The PDK used here is ASAP7 with modified .lib files: the timing, capacitance and power values were changed, while the .lef, .gds and wire RC files are unchanged. All results below are for the modified .lib, and differ from what the original PDK gives.

==> config.mk <==
export PLATFORM = asap7
export DESIGN_NAME = counter
export DESIGN_NICKNAME = d
export VERILOG_FILES = /design/src/rtl/counter.sv
export SDC_FILE = /design/constraint.sdc
export NUM_CORES = 1
export LEC_CHECK = 0
export ABC_AREA = 1
export BC_NLDM_LIB_FILES = /design/modified/asap7sc7p5t_AO_RVT_FF_nldm_211120.lib /design/modified/asap7sc7p5t_INVBUF_RVT_FF_nldm_220122.lib /design/modified/asap7sc7p5t_OA_RVT_FF_nldm_211120.lib /design/modified/asap7sc7p5t_SIMPLE_RVT_FF_nldm_211120.lib /design/modified/asap7sc7p5t_SEQ_RVT_FF_nldm_220123.lib
export BUFFER_PORTS_ARGS = -buffer_cell BUFx2_ASAP7_75t_R
export CORE_AREA = 1.2 1.2 5.3 5.5
export CORNER = BC
export CTS_CLUSTER_SIZE = 30
export DETAILED_ROUTE_END_ITERATION = 6
export DIE_AREA = 0 0 6.5 6.7
export SYNTH_ARGS = -nofsm -noshare
export SYNTH_HDL_FRONTEND = slang
export SYNTH_SLANG_ARGS = --single-unit
==> constraint.sdc <==
# times in ps, capacitances in fF
create_clock -name clk -period 241 [get_ports clk]
set_clock_uncertainty 20 [all_clocks]
set_input_delay 24.1 -clock clk [delete_from_list [all_inputs] [get_ports clk]]
set_output_delay 24.1 -clock clk [all_outputs]
set_load 0.5 [all_outputs]
==> src/rtl/counter.sv <==
`default_nettype none
// ============================================================================
// Module  : counter
// Brief   : Enabled up-counter, wraps modulo 2^WIDTH, synchronous reset.
// Revision: 1.0 - initial release
// ============================================================================
module counter #(
    parameter int WIDTH       = 8,
    parameter int RESET_VALUE = 0,
    parameter int STEP        = 1
) (
    input  logic             clk,
    input  logic             reset,
    input  logic             ena,
    output logic [WIDTH-1:0] result
);

    localparam logic [WIDTH-1:0] c_reset_value = WIDTH'(RESET_VALUE);
    localparam logic [WIDTH-1:0] c_step        = WIDTH'(STEP);

    logic [WIDTH-1:0] r_count;

    // Reset outranks enable; the WIDTH-bit sum drops the carry so the count wraps.
    always_ff @(posedge clk) begin
        if (reset) begin
            r_count <= c_reset_value;
        end else if (ena) begin
            r_count <= r_count + c_step;
        end
    end

    assign result = r_count;

endmodule
`default_nettype wire

==> asap7_excerpts/config.mk <==
# Excerpt of asap7/config.mk
# A value set with ?= is a default, which the design's own settings replace.
export DONT_USE_CELLS          = *x1p*_ASAP7* *xp*_ASAP7*
export DONT_USE_CELLS          += SDF* ICG*
export PLACE_DENSITY ?= 0.60
export MIN_ROUTING_LAYER       ?= M2
export MIN_CLK_ROUTING_LAYER   ?= M4
export MAX_ROUTING_LAYER       ?= M7
==> asap7_excerpts/tech.lef <==
# Excerpt of asap7/lef/asap7_tech_1x_201209.lef
LAYER M2
  TYPE ROUTING ;
  DIRECTION HORIZONTAL ;
  WIDTH 0.018 ;
  PITCH 0.045 0.036 ;
END M2
LAYER M3
  TYPE ROUTING ;
  DIRECTION VERTICAL ;
  PITCH 0.036 ;
  WIDTH 0.018 ;
END M3
LAYER M4
  TYPE ROUTING ;
  DIRECTION HORIZONTAL ;
  PITCH 0.048 ;
  WIDTH 0.024 ;
END M4
LAYER M5
  TYPE ROUTING ;
  DIRECTION VERTICAL ;
  PITCH 0.048 ;
  WIDTH 0.024 ;
END M5
LAYER M6
  TYPE ROUTING ;
  DIRECTION HORIZONTAL ;
  PITCH 0.064 ;
  WIDTH 0.032 ;
END M6
LAYER M7
  TYPE ROUTING ;
  DIRECTION VERTICAL ;
  PITCH 0.064 ;
  WIDTH 0.032 ;
  TYPE ROUTING ;
  DIRECTION VERTICAL ;
END M7
# Excerpt of asap7/lef/asap7sc7p5t_28_R_1x_220121a.lef
SITE asap7sc7p5t
  CLASS CORE ;
  SIZE 0.054 BY 0.270 ;
END asap7sc7p5t
==> asap7_excerpts/setRC.tcl <==
# Excerpt of asap7/setRC.tcl
# kohm/um and fF/um, for estimates until the routed wires are extracted.
set_layer_rc -layer M2 -resistance 4.62311E-02 -capacitance 1.84542E-01
set_layer_rc -layer M3 -resistance 3.63251E-02 -capacitance 1.53955E-01
set_layer_rc -layer M4 -resistance 2.03083E-02 -capacitance 1.89434E-01
set_layer_rc -layer M5 -resistance 1.93005E-02 -capacitance 1.71593E-01
set_layer_rc -layer M6 -resistance 1.18619E-02 -capacitance 1.76146E-01
set_layer_rc -layer M7 -resistance 1.25311E-02 -capacitance 1.47030E-01
set_wire_rc -signal -resistance 3.23151E-02 -capacitance 1.73323E-01
set_wire_rc -clock -resistance 5.13971E-02 -capacitance 1.44549E-01
==> asap7_excerpts/modified/cells.lib <==
/* modified .lib: these are not the original PDK's values */
/* An excerpt, not the whole library; the values are the modified ones that the flow read. It holds,
   for a selection of cell families, the type with the most total area after synthesis of run 1. It
   also covers part of the worst setup path after layout of run 1. Delay tables are given for some
   arcs of that path, cut to the rows and columns near its slews and loads. The other tables are
   samples, cut to their first index points. All files have the units and conditions of the first.
   Everything else is left out. */
/* /design/modified/asap7sc7p5t_AO_RVT_FF_nldm_211120.lib (modified) */
library (asap7sc7p5t_AO_RVT_FF_nldm_211120) {
  delay_model : table_lookup;
  capacitive_load_unit (1,ff);
  leakage_power_unit : "1pW";
  time_unit : "1ps";
  voltage_unit : "1V";
  input_threshold_pct_fall : 50;
  input_threshold_pct_rise : 50;
  nom_voltage : 0.77;
  output_threshold_pct_fall : 50;
  output_threshold_pct_rise : 50;
  slew_lower_threshold_pct_fall : 10;
  slew_lower_threshold_pct_rise : 10;
  slew_upper_threshold_pct_fall : 90;
  slew_upper_threshold_pct_rise : 90;
  lu_table_template (delay_template_7x7_x1) {
    variable_1 : input_net_transition;
    variable_2 : total_output_net_capacitance;
  }
  cell (AO21x1_ASAP7_75t_R) {
    area : 0.08748;
    leakage_power () {
      value : 141.886;
    }
    pin (Y) {
      direction : output;
      function : "(A1 * A2) + (B)";
      timing () {
        related_pin : "A1";
        timing_sense : positive_unate;
        timing_type : combinational;
        cell_rise (delay_template_7x7_x1) {
          index_1 ("5, 10, 20");
          index_2 ("0.72, 1.44, 2.88");
          values ( \
            "14.1513, 16.7619, 21.438", \
            "15.159, 17.7738, 22.4436", \
            "16.8273, 19.49, 24.2095" \
          );
        }
      }
    }
    pin (A1) {
      direction : input;
      capacitance : 0.613808;
      rise_capacitance : 0.613808;
      fall_capacitance : 0.605481;
    }
    pin (A2) {
      direction : input;
      capacitance : 0.627831;
      rise_capacitance : 0.627831;
      fall_capacitance : 0.627661;
    }
    pin (B) {
      direction : input;
      capacitance : 0.628118;
      rise_capacitance : 0.62055;
      fall_capacitance : 0.628118;
    }
  }
}
/* /design/modified/asap7sc7p5t_INVBUF_RVT_FF_nldm_220122.lib (modified) */
library (asap7sc7p5t_INVBUF_RVT_FF_nldm_211120) {
  lu_table_template (delay_template_7x7_x1) {
    variable_1 : input_net_transition;
    variable_2 : total_output_net_capacitance;
  }
  power_lut_template (power_template_7x7_x1) {
    variable_1 : input_transition_time;
    variable_2 : total_output_net_capacitance;
  }
  cell (BUFx2_ASAP7_75t_R) {
    area : 0.0729;
    leakage_power () {
      value : 161.78;
    }
    pin (Y) {
      direction : output;
      function : "A";
      timing () {
        related_pin : "A";
        timing_sense : positive_unate;
        timing_type : combinational;
        cell_fall (delay_template_7x7_x1) {
          index_1 ("10, 20, 40");
          index_2 ("1.44, 2.88, 5.76");
          values ( \
            "14.8827, 17.0726, 20.821", \
            "17.977, 20.1756, 23.9266", \
            "22.684, 25.0107, 28.8896" \
          );
        }
      }
    }
    pin (A) {
      direction : input;
      capacitance : 0.455863;
      rise_capacitance : 0.455863;
      fall_capacitance : 0.455598;
    }
  }
  cell (INVx1_ASAP7_75t_R) {
    area : 0.04374;
    leakage_power () {
      value : 52.1859;
    }
    pin (Y) {
      direction : output;
      function : "!A";
      timing () {
        related_pin : "A";
        timing_sense : negative_unate;
        timing_type : combinational;
        cell_fall (delay_template_7x7_x1) {
          index_1 ("10, 20, 40, 80");
          index_2 ("1.44, 2.88, 5.76");
          values ( \
            "6.27, 8.98206, 14.1999", \
            "8.02656, 11.3435, 16.7869", \
            "10.2832, 14.7685, 21.5274", \
            "13.0548, 18.9766, 28.1453" \
          );
        }
      }
      internal_power () {
        related_pin : "A";
        rise_power (power_template_7x7_x1) {
          index_1 ("5, 10");
          index_2 ("0.72, 1.44");
          values ( \
            "0.129575, 0.13345", \
            "0.124758, 0.12709" \
          );
        }
      }
    }
    pin (A) {
      direction : input;
      capacitance : 0.752088;
      rise_capacitance : 0.752046;
      fall_capacitance : 0.752088;
    }
  }
}
/* /design/modified/asap7sc7p5t_OA_RVT_FF_nldm_211120.lib (modified) */
library (asap7sc7p5t_OA_RVT_FF_nldm_211120) {
  lu_table_template (delay_template_7x7_x1) {
    variable_1 : input_net_transition;
    variable_2 : total_output_net_capacitance;
  }
  cell (OAI21x1_ASAP7_75t_R) {
    area : 0.11664;
    leakage_power () {
      value : 98.9006;
    }
    pin (Y) {
      direction : output;
      function : "(!A1 * !A2) + (!B)";
      timing () {
        related_pin : "A1";
        timing_sense : negative_unate;
        timing_type : combinational;
        cell_rise (delay_template_7x7_x1) {
          index_1 ("5, 10, 20");
          index_2 ("0.72, 1.44");
          values ( \
            "8.76771, 10.971", \
            "10.4989, 12.6677", \
            "13.3882, 16.0707" \
          );
        }
      }
    }
    pin (A1) {
      direction : input;
      capacitance : 1.00376;
      rise_capacitance : 1.00376;
      fall_capacitance : 0.992185;
    }
    pin (A2) {
      direction : input;
      capacitance : 0.873925;
      rise_capacitance : 0.872864;
      fall_capacitance : 0.873925;
    }
    pin (B) {
      direction : input;
      capacitance : 1.1169;
      rise_capacitance : 1.1164;
      fall_capacitance : 1.1169;
    }
  }
}
/* /design/modified/asap7sc7p5t_SIMPLE_RVT_FF_nldm_211120.lib (modified) */
library (asap7sc7p5t_SIMPLE_RVT_FF_nldm_250407) {
  lu_table_template (delay_template_7x7) {
    variable_1 : input_net_transition;
    variable_2 : total_output_net_capacitance;
  }
  power_lut_template (power_template_7x7) {
    variable_1 : input_transition_time;
    variable_2 : total_output_net_capacitance;
  }
  cell (AND3x1_ASAP7_75t_R) {
    area : 0.08748;
    cell_leakage_power : 122.516;
    leakage_power () {
      value : 122.516;
    }
    pin (Y) {
      direction : output;
      function : "(A * B * C)";
      timing () {
        related_pin : "A";
        timing_sense : positive_unate;
        timing_type : combinational;
        cell_rise (delay_template_7x7) {
          index_1 ("5, 10");
          index_2 ("0.72, 1.44");
          values ( \
            "12.9879, 15.0987", \
            "14.0233, 16.1224" \
          );
        }
      }
    }
    pin (A) {
      direction : input;
      capacitance : 0.646789;
      rise_capacitance : 0.645898;
      fall_capacitance : 0.646789;
    }
    pin (B) {
      direction : input;
      capacitance : 0.606323;
      rise_capacitance : 0.606323;
      fall_capacitance : 0.595263;
    }
    pin (C) {
      direction : input;
      capacitance : 0.638963;
      rise_capacitance : 0.638963;
      fall_capacitance : 0.627143;
    }
  }
  cell (NAND2x1_ASAP7_75t_R) {
    area : 0.08748;
    cell_leakage_power : 101.502;
    leakage_power () {
      value : 101.502;
    }
    pin (Y) {
      direction : output;
      function : "(!A) + (!B)";
      timing () {
        related_pin : "A";
        timing_sense : negative_unate;
        timing_type : combinational;
        cell_rise (delay_template_7x7) {
          index_1 ("5, 10, 20");
          index_2 ("0.72, 1.44");
          values ( \
            "7.83249, 9.85477", \
            "9.48792, 11.5223", \
            "12.4172, 14.8378" \
          );
        }
      }
    }
    pin (A) {
      direction : input;
      capacitance : 1.04661;
      rise_capacitance : 1.04661;
      fall_capacitance : 1.01395;
    }
    pin (B) {
      direction : input;
      capacitance : 1.04813;
      rise_capacitance : 1.04657;
      fall_capacitance : 1.04813;
    }
  }
  cell (NOR2x1_ASAP7_75t_R) {
    area : 0.08748;
    cell_leakage_power : 92.6633;
    leakage_power () {
      value : 92.6633;
    }
    pin (Y) {
      direction : output;
      function : "(!A * !B)";
      timing () {
        related_pin : "A";
        timing_sense : negative_unate;
        timing_type : combinational;
        cell_rise (delay_template_7x7) {
          index_1 ("5, 10, 20");
          index_2 ("0.72, 1.44, 2.88");
          values ( \
            "5.90341, 7.54702, 10.7617", \
            "6.96379, 8.65986, 11.8906", \
            "8.3299, 10.3521, 13.942" \
          );
        }
      }
      internal_power () {
        related_pin : "B";
        rise_power (power_template_7x7) {
          index_1 ("5, 10");
          index_2 ("0.72, 1.44, 2.88");
          values ( \
            "0.530327, 0.542583, 0.55244", \
            "0.516701, 0.526865, 0.540259" \
          );
        }
      }
    }
    pin (A) {
      direction : input;
      capacitance : 0.893341;
      rise_capacitance : 0.863255;
      fall_capacitance : 0.893341;
    }
    pin (B) {
      direction : input;
      capacitance : 0.905436;
      rise_capacitance : 0.905436;
      fall_capacitance : 0.903829;
    }
  }
}
/* /design/modified/asap7sc7p5t_SEQ_RVT_FF_nldm_220123.lib (modified) */
library (asap7sc7p5t_SEQ_RVT_FF_nldm_220123) {
  lu_table_template (delay_template_7x7) {
    variable_1 : input_net_transition;
    variable_2 : total_output_net_capacitance;
  }
  power_lut_template (passive_power_template_7x1) {
    variable_1 : input_transition_time;
  }
  cell (DFFHQNx1_ASAP7_75t_R) {
    area : 0.2916;
    leakage_power () {
      value : 223.033;
    }
    pin (QN) {
      direction : output;
      function : "IQN";
      timing () {
        related_pin : "CLK";
        timing_sense : non_unate;
        timing_type : rising_edge;
        cell_rise (delay_template_7x7) {
          index_1 ("10, 20");
          index_2 ("2.88, 5.76");
          values ( \
            "43.1908, 52.1451", \
            "45.7373, 54.673" \
          );
        }
      }
    }
    pin (CLK) {
      direction : input;
      capacitance : 0.51157;
      rise_capacitance : 0.5071;
      fall_capacitance : 0.51157;
      internal_power () {
        when : "(!D * !QN)";
        fall_power (passive_power_template_7x1) {
          index_1 ("5, 10, 20");
          values ( \
            "0.642345, 0.63716, 0.632546" \
          );
        }
      }
    }
    pin (D) {
      direction : input;
      capacitance : 0.608923;
      rise_capacitance : 0.608923;
      fall_capacitance : 0.606871;
    }
    ff (IQN,IQNN) {
      clocked_on : "CLK";
      next_state : "!D";
    }
  }
}
# results with the modified .lib
; Word level (Yosys, flattened, before mapping)
; Cells that the tools add are included.
[word_totals]
reg_bits = 8
inputBits = 3
output_inout_bits = 8
wordCells = 2
[classes]
n_addsub = 1
[ops]
columns = cell, count
row1 = $add A8 B1 Y8 const B, 1

; Logic depth before layout (Yosys ltp)
; Gate-level depths: netlist of run 1.
[depth]
depth_word = 1
depth_mapped = 6
ltp_nobuf = 6

; Worst setup path after synthesis of run 1
; Ideal clock, no wire load.
[synth_timing]
path_type = register to register
startpoint = register r_count[0], in the netlist result[0]
endpoint = register r_count[6], in the netlist result[6]
setup_time_ps = 8.8
arrival_time_ps = 102.0
required_ps = 212.2
path_slack_ps = 110.2
path_stages_with_launch = 6
n_path_buf = 0
synth_period_minus_slack_ps = 130.8
path_cell_list = DFFHQNx1 NOR2x2 NAND2x2 NOR3x1 NOR2x1 NOR2x2
[synth_via]
elab_chain_cells = 1
[synth_rtl]
columns = item, line
row1 = start: declaration, 21  ; logic [WIDTH-1:0] r_count;
row2 = start signal: assignment, 26  ; r_count <= c_reset_value;
row3 = start signal: assignment, 28  ; r_count <= r_count + c_step;
row4 = $add A8 B1 Y8, 28
; Every way passes these cells.
; A chain may end at the register's enable or synchronous reset.

; Worst setup path in the final report of run 1
[layout_timing]
startpoint = register r_count[0], in the netlist result[0]
endpoint = output port result[0]
[layout_rtl]
columns = item, line
row1 = end: declaration, 15  ; output logic [WIDTH-1:0] result
; No word-level cell between the ends.

; Cells and area after synthesis of run 1, for the excerpt's cell types
[synth_cells_by_type]
columns = cell_type, count, area_um2
row1 = DFFHQNx1, 8, 2.333
row2 = NOR2x1, 10, 0.875
row3 = INVx1, 9, 0.394
row4 = AND3x1, 4, 0.350
row5 = NAND2x1, 4, 0.350
row6 = OAI21x1, 2, 0.233
row7 = AO21x1, 1, 0.087
row8 = BUFx2, 1, 0.073
row9 = other types (4), 12, 1.648
row10 = total, 51, 6.342

; Slew, load and delay along the final worst setup path of run 1
; Extracted parasitics: loads include the wires, and delays are computed at the effective capacitance, not at the whole load.
[layout_path_start]
path_type = register to output
launch_clock_arrival_ps = 26.8
[layout_path_arcs]
columns = cell_type, pins, edge_in_out, wire_delay_in_ps, in_slew_ps, fanout, output_load_fF, arc_delay_ps, out_arrival_ps
row1 = DFFHQNx1, CLK -> QN, rise -> rise, 0.0, 12.1, 3, 3.77, 46.4, 73.1
row2 = INVx1, A -> Y, rise -> fall, 0.2, 31.0, 2, 1.58, 9.6, 82.9
row3 = BUFx2, A -> Y, fall -> fall, 0.1, 12.0, 1, 0.66, 14.3, 97.3
[layout_capture]
arrival_time_ps = 97.4
required_ps = 196.9
path_slack_ps = 99.5

# results with the modified .lib
==> results of run 1 <==
[power by group]
group	switching, mW	leakage [nW]	internal (mW)
logic	0.00449	4.88	0.00253
registers	0.00140	1.94	0.0453
clock network	0.0167	0.243	0.00903
[layout make-up]
type | count | area, um2
clock buffers | 3 | 0.219
fillers | 101 | 8.16
inverters | 11 | 0.510
multi-input cells | 31 | 3.43
flip-flops and latches | 8 | 2.33
well taps | 30 | 0.875
repair buffers | 12 | 0.875
[what timing repair did]
item / 4_1_cts / 5_1_grt
setup endpoints to repair: 0 / 0
hold buffers: 2 / 0
hold endpoints to repair: 4 / 0
[worst min path at each step]
stage	startpoint	endpoint	slack (ps)
CTS	reset	result[3]$_SDFFE_PP0P_	3
global route	reset	result[3]$_SDFFE_PP0P_	3
finish	reset	result[3]$_SDFFE_PP0P_	3
detailed placement	reset	result[3]$_SDFFE_PP0P_	21
global placement	reset	result[3]$_SDFFE_PP0P_	21
floorplan	ena	result[0]$_SDFFE_PP0P_	9
[metrics by stage]
step | hold slack (ps) | power [mW]
floorplan | 9.01 | 0.0527
global placement | 21.4 | 0.0547
detailed placement | 20.6 | 0.0548
CTS | 2.86 | 0.0796
global route | 2.76 | 0.0821
finish | 2.62 | 0.0795
[placed cells by master, fill, tap and decap left out]
master                 n
AO21x1_ASAP7_75t_R     1
NOR3x1_ASAP7_75t_R     5
OAI21x1_ASAP7_75t_R    2
NAND2x2_ASAP7_75t_R    2
INVx1_ASAP7_75t_R      9
AND3x1_ASAP7_75t_R     4
BUFx2_ASAP7_75t_R     15
INVx2_ASAP7_75t_R      2
NOR2x1_ASAP7_75t_R    10
NAND2x1_ASAP7_75t_R    4
DFFHQNx1_ASAP7_75t_R   8
NOR2x2_ASAP7_75t_R     3
[cells by family after synthesis]
| family | Yosys count |
|---|---|
| AND/OR/NAND/NOR | 28 |
| buffers and inverters | 12 |
| AO/OA/AOI/OAI | 3 |
| flip-flops | 8 |
[metal layers]
| layer | share of wire | global-route usage | vias to the layer above | routed length (um) |
|---|---|---|---|---|
| M7 | 0 | 0 | - | 0 |
| M6 | 0 | 0 | 0 | 0 |
| M5 | 0.072 | 0.0278 | 0 | 7 |
| M4 | 0.052 | 0.0136 | 7 | 5 |
| M3 | 0.43 | 0.0549 | 13 | 42 |
| M2 | 0.43 | 0.0692 | 197 | 42 |
| M1 | - | - | 181 | - |
[worst min-delay path, delay by kind of cell]
family	cells	cell delay, ps
buf+inv	2	27
simple gates	1	10
==> summary.txt, run 1 <==
FINISH
------------------------------------------------------------------------------
Post-Layout Inst Area                                                 8.24 um2
Number of non-filler instances in the completed layout                      95
Syn-to-layout area delta                                                 29.9%
Number of flip-flops in the largest register                                 8
Share of post-route cells with drive strength above 1                    0.338
Utilization of the core after routing                                    0.502
# nets final                                                                70
Antenna cells                                                                0

CRITICAL PATH
------------------------------------------------------------------------------
Critical path required time                                             197 ps
Crit path buf inv count                                                      2
Critical Path AT                                                         97 ps
Reg-to-reg critical path endpoint                                 result[6]$_SDFFE_PP0P_
Element type at the critical path start                              flip-flop
Category of the worst setup path capture point                     output port
Slowest stage cell on the critical path                           DFFHQNx1_ASAP7_75t_R
Startpoint of the most critical register-to-register path         result[0]$_SDFFE_PP0P_
Kind of critical path                                             flip-flop to output port
Timing startpoint of the critical path                            result[0]$_SDFFE_PP0P_
Setup slack, reg-to-reg                                                 108 ps
Kind of cell adding the most delay to the critical path             flip-flops
Worst stage delay on the critical path                                   46 ps
Crit path to                                                         result[0]
Logic depth of the worst register-to-register path                           5
Critical path, cell by cell                                       INVx1 > BUFx2
Number of cells on the critical path                                         2
CP max FO                                                                    3

STA
------------------------------------------------------------------------------
Final setup vio count                                                        0
RSZ-0062 raised after global routing                                     false
Tightest slew margin relative to the limit                               0.903
Crit share post-route                                                    0.587
Final count of pins violating max slew                                       0
Final setup margin                                                     99.5 ps
Clock period minus worst slack                                          142 ps
Top achievable clock speed                                            7070 MHz
Setup total negative slack                                                0 ps
Transition time of the tightest slew-check pin                         31.0 ps
Final hold violations                                                        0

PLACEMENT
------------------------------------------------------------------------------
Post-placement cell count                                                   90
Port bufs                                                                   10
Pre-CTS WS                                                              105 ps
Post-Place Cell Area                                                  7.87 um2
Final Wtd Congestion                                                     0.449
HPWL after detailed placement                                          80.4 um

CLOCK TREE
------------------------------------------------------------------------------
# clock sinks                                                                8
Clock latency on the worst-skew pair                                     27 ps
TritonCTS clock tree                                                     built
Clock transition at the registers of the reported paths                  12 ps
Deepest clock path buffer count                                              2
Number of buffers inserted during clock tree synthesis                       3
Setup Fix Bufs, Post-CTS                                                     0
H-Tree Depth                                                                 1
Cts repair resizes                                                           0
CTS Root Cell                                                     BUFx2_ASAP7_75t_R

YOSYS
------------------------------------------------------------------------------
Post-synthesis instance total                                               51
Ranking of synthesized cells by area                              DFFHQNx1_ASAP7_75t_R 37%, NOR2x1_ASAP7_75t_R 14%, NOR3x1_ASAP7_75t_R 13%
Synth Net Count                                                             54
Fraction of the mapped netlist area in compound gates                   0.0506
Dominant combinational cell family by area after synthesis        simple AND/OR/NAND/NOR gates
Avg Inst Size Synth                                                  0.124 um2
Adder-cell area share of the yosys netlist                                   0
Share of synthesized cell area in and, or, nand and nor gates            0.490
Top_reg_cell synth                                                DFFHQNx1_ASAP7_75t_R
Post-synth cell types                                                       12
Number of register bits inferred by synthesis                                8
Top-count cell post-synth                                         NOR2x1_ASAP7_75t_R
Synth warnings                                                               1
Share of Yosys cell area claimed by the top area cell type               0.368
Fraction of registers with async set/reset                                   0
Mapped Area                                                           6.34 um2
Cell type contributing the most total cell area after synthesis   DFFHQNx1_ASAP7_75t_R
Synthesized-area fraction occupied by xor and xnor cells                     0
Ranking of synthesized cells by instance count                    10 x NOR2x1_ASAP7_75t_R, 9 x INVx1_ASAP7_75t_R, 8 x DFFHQNx1_ASAP7_75t_R
Post-synthesis sequential area ratio                                     0.368

GLOBAL ROUTING
------------------------------------------------------------------------------
Combined global-route utilization of all metal layers                   0.0331
Number of global-route vias before repair                                  423
Pin count of the biggest net entering global routing                         6
Global-route wire length before repair                                  176 um
Total gr overflow                                                            0

FLOORPLAN
------------------------------------------------------------------------------
Die area                                                              43.6 um2
# rows                                                                      15
Effective utilization at floorplan                                       0.387
Total core area                                                       16.4 um2
Vertical die dimension                                                 6.70 um
I/O pin total                                                               11
X dimension of the die                                                 6.50 um

POWER AND IR DROP
------------------------------------------------------------------------------
Cell area power density                                            9650 mW/mm2
Leak pwr                                                               7.06 nW
VDD IR max                                                           0.00196 V

WORST HOLD PATH
------------------------------------------------------------------------------
Number of cells on the worst hold path                                       3
Classification of the worst-slack hold path                       input port to flip-flop

DETAILED ROUTING
------------------------------------------------------------------------------
Final Routed Wirelength                                                  97 um
WL/cell                                                                1.02 um
Number of DRC violations after detailed-routing iteration 0                  3
Via density                                                               4.19
Remaining routing DRC violations                                             0
Antenna violation net count after detailed routing                           0
Vias after detailed routing                                                398
First-pass DRT Iterations                                                    2

FLOW RUN
------------------------------------------------------------------------------
Max-capacitance violation count                                              0

RUN STATUS
------------------------------------------------------------------------------
Run status                                                        finished, final reports clean

Note: power is estimated with default switching activity, not from simulation.
==> run 2: changes to the inputs <==
- ABC_AREA: 1 -> 0
- clock period: 241 -> 120 ps (I/O delays scaled with it)
# results with the modified .lib
==> summary.txt, run 2 <==
STA
------------------------------------------------------------------------------
Top achievable clock speed                                            6580 MHz
RSZ-0062 raised after global routing                                      true
Final setup margin                                                    -32.1 ps
Clock period minus worst slack                                          152 ps
Transition time of the tightest slew-check pin                         30.8 ps
Final setup vio count                                                       14
Tightest slew margin relative to the limit                               0.904
Setup total negative slack                                             -254 ps
Final hold violations                                                        0
Final count of pins violating max slew                                       0
Crit share post-route                                                     1.27

WORST HOLD PATH
------------------------------------------------------------------------------
Classification of the worst-slack hold path                       input port to flip-flop
Number of cells on the worst hold path                                       4
Hold wc startpoint                                                         ena

CRITICAL PATH
------------------------------------------------------------------------------
Kind of critical path                                             flip-flop to flip-flop
Timing startpoint of the critical path                            result[4]$_SDFFE_PP0P_
CP max FO                                                                    3
Startpoint of the most critical register-to-register path         result[4]$_SDFFE_PP0P_
Category of the worst setup path capture point                       flip-flop
Element type at the critical path start                              flip-flop
Logic depth of the worst register-to-register path                           4
Critical Path AT                                                        153 ps
Crit path to                                                      result[5]$_SDFFE_PP0P_
Reg-to-reg critical path endpoint                                 result[5]$_SDFFE_PP0P_
Critical path required time                                             121 ps
Setup slack, reg-to-reg                                                 -32 ps

YOSYS
------------------------------------------------------------------------------
Post-synthesis instance total                                               42
Avg Inst Size Synth                                                  0.130 um2
Fraction of registers with async set/reset                                   0
Synth warnings                                                               1
Synth Net Count                                                             45
Cell type contributing the most total cell area after synthesis   DFFHQNx1_ASAP7_75t_R
Post-synthesis sequential area ratio                                     0.427
Share of Yosys cell area claimed by the top area cell type               0.427
Mapped Area                                                           5.47 um2
Post-synth cell types                                                       17
Top-count cell post-synth                                         INVx1_ASAP7_75t_R
Number of register bits inferred by synthesis                                8
Ranking of synthesized cells by area                              DFFHQNx1_ASAP7_75t_R 43%, XNOR2x2_ASAP7_75t_R 12%, INVx1_ASAP7_75t_R 8.0%
Top_reg_cell synth                                                DFFHQNx1_ASAP7_75t_R
Ranking of synthesized cells by instance count                    10 x INVx1_ASAP7_75t_R, 8 x DFFHQNx1_ASAP7_75t_R, 4 x AND2x2_ASAP7_75t_R, 4 x XNOR2x2_ASAP7_75t_R

PLACEMENT
------------------------------------------------------------------------------
Port bufs                                                                   10
Final Wtd Congestion                                                     0.464
Post-Place Cell Area                                                  8.21 um2
HPWL after detailed placement                                          76.1 um

FLOW RUN
------------------------------------------------------------------------------
Max-capacitance violation count                                              0

FINISH
------------------------------------------------------------------------------
Number of flip-flops in the largest register                                 8
FILL cells                                                                 105
Syn-to-layout area delta                                                 76.5%
Commonest non-fill, non-tap cell in the layout                    BUFx3_ASAP7_75t_R
Most frequent cells in the layout                                 22 x BUFx3_ASAP7_75t_R, 8 x BUFx2_ASAP7_75t_R, 8 x DFFHQNx1_ASAP7_75t_R
# nets final                                                                82
Post-Layout Inst Area                                                 9.65 um2
Utilization of the core after routing                                    0.588
Antenna cells                                                                0
Share of post-route cells with drive strength above 1                    0.688

CLOCK TREE
------------------------------------------------------------------------------
CTS Root Cell                                                     BUFx2_ASAP7_75t_R
Clock transition at the registers of the reported paths                  11 ps
# clock sinks                                                                8
H-Tree Depth                                                                 1
Number of buffers inserted during clock tree synthesis                       3
Deepest clock path buffer count                                              2
TritonCTS clock tree                                                     built
Clock latency on the worst-skew pair                                     27 ps

DETAILED ROUTING
------------------------------------------------------------------------------
Vias after detailed routing                                                452
Number of DRC violations after detailed-routing iteration 0                  2
Remaining routing DRC violations                                             0
Via density                                                               4.22
First-pass DRT Iterations                                                    3
Antenna violation net count after detailed routing                           0
Final Routed Wirelength                                                 104 um
WL/cell                                                               0.972 um

FLOORPLAN
------------------------------------------------------------------------------
# rows                                                                      15
I/O pin total                                                               11
Effective utilization at floorplan                                       0.333
Die area                                                              43.6 um2
Vertical die dimension                                                 6.70 um
Total core area                                                       16.4 um2
X dimension of the die                                                 6.50 um

POWER AND IR DROP
------------------------------------------------------------------------------
VDD IR max                                                           0.00491 V
Leak pwr                                                               13.1 nW
Cell area power density                                           17600 mW/mm2

GLOBAL ROUTING
------------------------------------------------------------------------------
Total gr overflow                                                            0
Pin count of the biggest net entering global routing                         8
Global-route wire length before repair                                  172 um
Combined global-route utilization of all metal layers                   0.0331
Number of global-route vias before repair                                  445

RUN STATUS
------------------------------------------------------------------------------
Violations in the final reports                                   setup timing
Run status                                                        finished, violations left

run 2: report_power, final:
group / internal (mW) / leakage, nW / switching, mW
combinational: 0.0132 / 10.9 / 0.0107
clock: 0.0181 / 0.243 / 0.0333
sequential: 0.0918 / 1.94 / 0.00234
total: 0.123 / 13.1 / 0.0464
run 2: what timing repair did:
action                                 CTS  global route
hold buffers                             3             0
endpoints found under the hold margin    8             0
setup endpoints to repair               14            15
gates resized for setup                 13             5
setup buffers                            3             4
pin swaps                                3             3
run 2: stage by stage:
step	power, mW	instances	hold WS [ps]	worst slack, ps
floorplan	0.107	42	-13.0	-38.2
global placement	0.117	95	1.21	-35.6
detailed placement	0.117	95	1.64	-34.2
CTS	0.170	104	0.445	-30.8
global route	0.176	107	1.34	-33.9
finish	0.170	107	0.841	-32.1
run 2: metal layers:
layer | GRT usage | wire [um] | vias up
M6 | 0 | 0 | 0
M3 | 0.0610 | 47 | 19
M7 | 0 | 0 | -
M5 | 0.0206 | 5 | 0
M1 | - | - | 202
M2 | 0.0632 | 43 | 227
M4 | 0.0194 | 7 | 4
run 2: cells by family (layout without fill, tap and decap cells):
family          after synthesis  in the layout  share of synthesized area
simple gates                 17             17                      0.312
flops                         8              8                      0.427
compound gates                2              2                     0.0320
xor+xnor                      5              5                      0.149
buf+inv                      10             45                     0.0800
run 2: worst min path at each step:
stage,to,slack (ps)
3_5_place_dp,result[7]$_SDFFE_PP0P_,2
2_1_floorplan,result[7]$_SDFFE_PP0P_,-13
4_1_cts,result[7]$_SDFFE_PP0P_,0.4
6_report,result[0]$_SDFFE_PP0P_,0.8
5_1_grt,result[0]$_SDFFE_PP0P_,1
3_3_place_gp,result[7]$_SDFFE_PP0P_,1
run 2: critical path, cell delays in order, from the launching register on:
cell and delay (ps):
DFFHQNx1_ASAP7_75t_R 40, BUFx3_ASAP7_75t_R 17, OR5x1_ASAP7_75t_R 42, NAND2x1_ASAP7_75t_R 10, AND3x2_ASAP7_75t_R 16
run 2: layout make-up:
type                    count  area, um2  share of cell area
clock buffers               3      0.219              0.0227
inverters                  10      0.510              0.0529
multi-input cells          24       2.70               0.279
flip-flops and latches      8       2.33               0.242
well taps                  30      0.875              0.0906
repair buffers             32       3.02               0.313
==> run 3: changes to the inputs <==
==> constraint.sdc (replaced) <==
# times in ps, capacitances in fF
create_clock -name clk -period 120 [get_ports clk]
set_clock_uncertainty 20 [all_clocks]
set_input_delay 18 -clock clk [delete_from_list [all_inputs] [get_ports clk]]
set_output_delay 18 -clock clk [all_outputs]
set_load 0.5 [all_outputs]
# results with the modified .lib
==> summary.txt, run 3 (synthesis results as in run 2) <==
RUN STATUS
--------------------------------------------------------------------------
Run status                                                    finished, violations left
Violations in the final reports                               setup timing

CLOCK TREE
--------------------------------------------------------------------------
Deepest clock path buffer count                                          2
Clock latency on the worst-skew pair                                 27 ps
H-Tree Depth                                                             1
CTS Root Cell                                                 BUFx2_ASAP7_75t_R
TritonCTS clock tree                                                 built
Clock transition at the registers of the reported paths              11 ps
Number of buffers inserted during clock tree synthesis                   3
# clock sinks                                                            8

STA
--------------------------------------------------------------------------
Top achievable clock speed                                        6620 MHz
Final count of pins violating max slew                                   0
Final setup vio count                                                   14
Clock period minus worst slack                                      151 ps
Tightest slew margin relative to the limit                           0.904
Final setup margin                                                -31.1 ps
RSZ-0062 raised after global routing                                  true
Final hold violations                                                    0
Crit share post-route                                                 1.26
Transition time of the tightest slew-check pin                     30.8 ps

POWER AND IR DROP
--------------------------------------------------------------------------
Net switching power figure                                       0.0467 mW
Post-layout power                                                 0.170 mW
Internal power of the cells                                       0.123 mW
Combinational Power Share                                            0.139
Sequential Power Share                                               0.555
Switch share                                                         0.275
VDD IR max                                                       0.00502 V
Clock network fraction of design power                               0.306
Cell area power density                                       17700 mW/mm2
Leak pwr                                                           13.1 nW

FLOORPLAN
--------------------------------------------------------------------------
Vertical die dimension                                             6.70 um
Total core area                                                   16.4 um2
Die area                                                          43.6 um2
Effective utilization at floorplan                                   0.333
# rows                                                                  15
I/O pin total                                                           11
X dimension of the die                                             6.50 um

PLACEMENT
--------------------------------------------------------------------------
Post-placement cell count                                               95
Post-Place Cell Area                                              8.21 um2
Final Wtd Congestion                                                 0.464
HPWL after detailed placement                                      76.1 um
Port bufs                                                               10

DETAILED ROUTING
--------------------------------------------------------------------------
Via density                                                           4.28
Vias after detailed routing                                            458
First-pass DRT Iterations                                                2
Antenna violation net count after detailed routing                       0
Remaining routing DRC violations                                         0
Final Routed Wirelength                                             107 um
WL/cell                                                            1.00 um
Number of DRC violations after detailed-routing iteration 0              3

CRITICAL PATH
--------------------------------------------------------------------------
Critical Path AT                                                    152 ps
Element type at the critical path start                          flip-flop
CP max FO                                                                3
Worst stage delay on the critical path                               42 ps
Setup slack, reg-to-reg                                             -31 ps
Slowest stage cell on the critical path                       OR5x1_ASAP7_75t_R
Crit path buf inv count                                                  1
Kind of cell adding the most delay to the critical path       simple AND/OR/NAND/NOR gates
Category of the worst setup path capture point                   flip-flop
Kind of critical path                                         flip-flop to flip-flop
Critical path required time                                         121 ps
Critical path, cell by cell                                   BUFx3 > OR5x1 > NAND2x1 > AND3x2

FINISH
--------------------------------------------------------------------------
# nets final                                                            82
FILL cells                                                             100
Number of flip-flops in the largest register                             8
Number of non-filler instances in the completed layout                 107
Share of post-route cells with drive strength above 1                0.688
Antenna cells                                                            0
Syn-to-layout area delta                                             75.5%
Most frequent cells in the layout                             23 x BUFx3_ASAP7_75t_R, 8 x BUFx2_ASAP7_75t_R, 8 x DFFHQNx1_ASAP7_75t_R, 5 x INVx1_ASAP7_75t_R, 5 x INVx2_ASAP7_75t_R
Commonest non-fill, non-tap cell in the layout                BUFx3_ASAP7_75t_R
Post-Layout Inst Area                                             9.59 um2

GLOBAL ROUTING
--------------------------------------------------------------------------
M3 track demand over resource in global routing                     0.0617
Total gr overflow                                                        0
M4 demand-to-capacity share in global routing                       0.0194
Global-route wire length before repair                              168 um
Combined global-route utilization of all metal layers               0.0326
Number of global-route vias before repair                              442
GR Layer Usage M2                                                   0.0606
Pin count of the biggest net entering global routing                     8
Peak-usage layer in the global routing report                           M3

WORST HOLD PATH
--------------------------------------------------------------------------
Classification of the worst-slack hold path                   input port to flip-flop

FLOW RUN
--------------------------------------------------------------------------
Max-capacitance violation count                                          0

-- run 3: cell types whose count changed in the layout (fill, tap and decap cells not counted) --
cell / previous run / this run
BUFx3_ASAP7_75t_R: 22 / 23
BUFx6f_ASAP7_75t_R: 5 / 4
-- run 3: path summary, 6_finish.rpt --
| check | cells after the start | start | to |
|---|---|---|---|
| worst min register to register | 4 | result[7]$_SDFFE_PP0P_ | result[7]$_SDFFE_PP0P_ |
| worst min-delay path | 4 | reset | result[7]$_SDFFE_PP0P_ |
| worst max-delay path | 4 | result[4]$_SDFFE_PP0P_ | result[5]$_SDFFE_PP0P_ |
| worst max register to register | 4 | result[4]$_SDFFE_PP0P_ | result[5]$_SDFFE_PP0P_ |
-- run 3: repair_timing --
action | 4_1_cts | 5_1_grt
hold buffers | 2 | 0
hold endpoints to repair | 8 | 0
endpoints found under the setup margin | 15 | 15
setup buffers | 6 | 2
resized for setup | 13 | 3
pin swaps | 7 | 2
-- run 3: power by group through the flow --
stage	logic, mW	registers (mW)	clock network [mW]
4_1_cts	0.0234	0.0942	0.0518
6_report	0.0236	0.0942	0.0518
2_1_floorplan	0.00984	0.0969	0
3_5_place_dp	0.0199	0.0968	0
3_3_place_gp	0.0198	0.0969	0
5_1_grt	0.0252	0.0945	0.0552
-- run 3: final cells by class --
type	count	area [um2]	area share
Timing Repair Buffer	32	2.96	0.309
Multi-Input combinational cell	24	2.70	0.281
Sequential cell	8	2.33	0.243
Tap cell	30	0.875	0.0912
Inverter	10	0.510	0.0532
Clock buffer	3	0.219	0.0228
-- run 3: worst reg2reg max path: cells and delay by family, from the launching register on --
kind                   cells  stage delay [ps]
AND/OR/NAND/NOR            3               69
flip-flops                 1               40
buffers and inverters      1               17
-- run 3: routing by layer --
| layer | wire, um | part of all wire |
|---|---|---|
| M2 | 42 | 0.39 |
| M5 | 4 | 0.037 |
| M6 | 0 | 0 |
| M7 | 0 | 0 |
| M4 | 8 | 0.075 |
| M3 | 51 | 0.48 |
-- run 3: stage by stage --
step	TNS [ps]	hold WS [ps]	util	setup slack, ps
global placement	-182	7.21	0.500	-35.6
global route	-345	0.835	0.585	-33.1
finish	-299	0.0173	0.585	-31.1
floorplan	-160	-7.00	-	-38.2
CTS	-294	0.391	0.572	-30.6
detailed placement	-177	7.64	0.500	-34.2
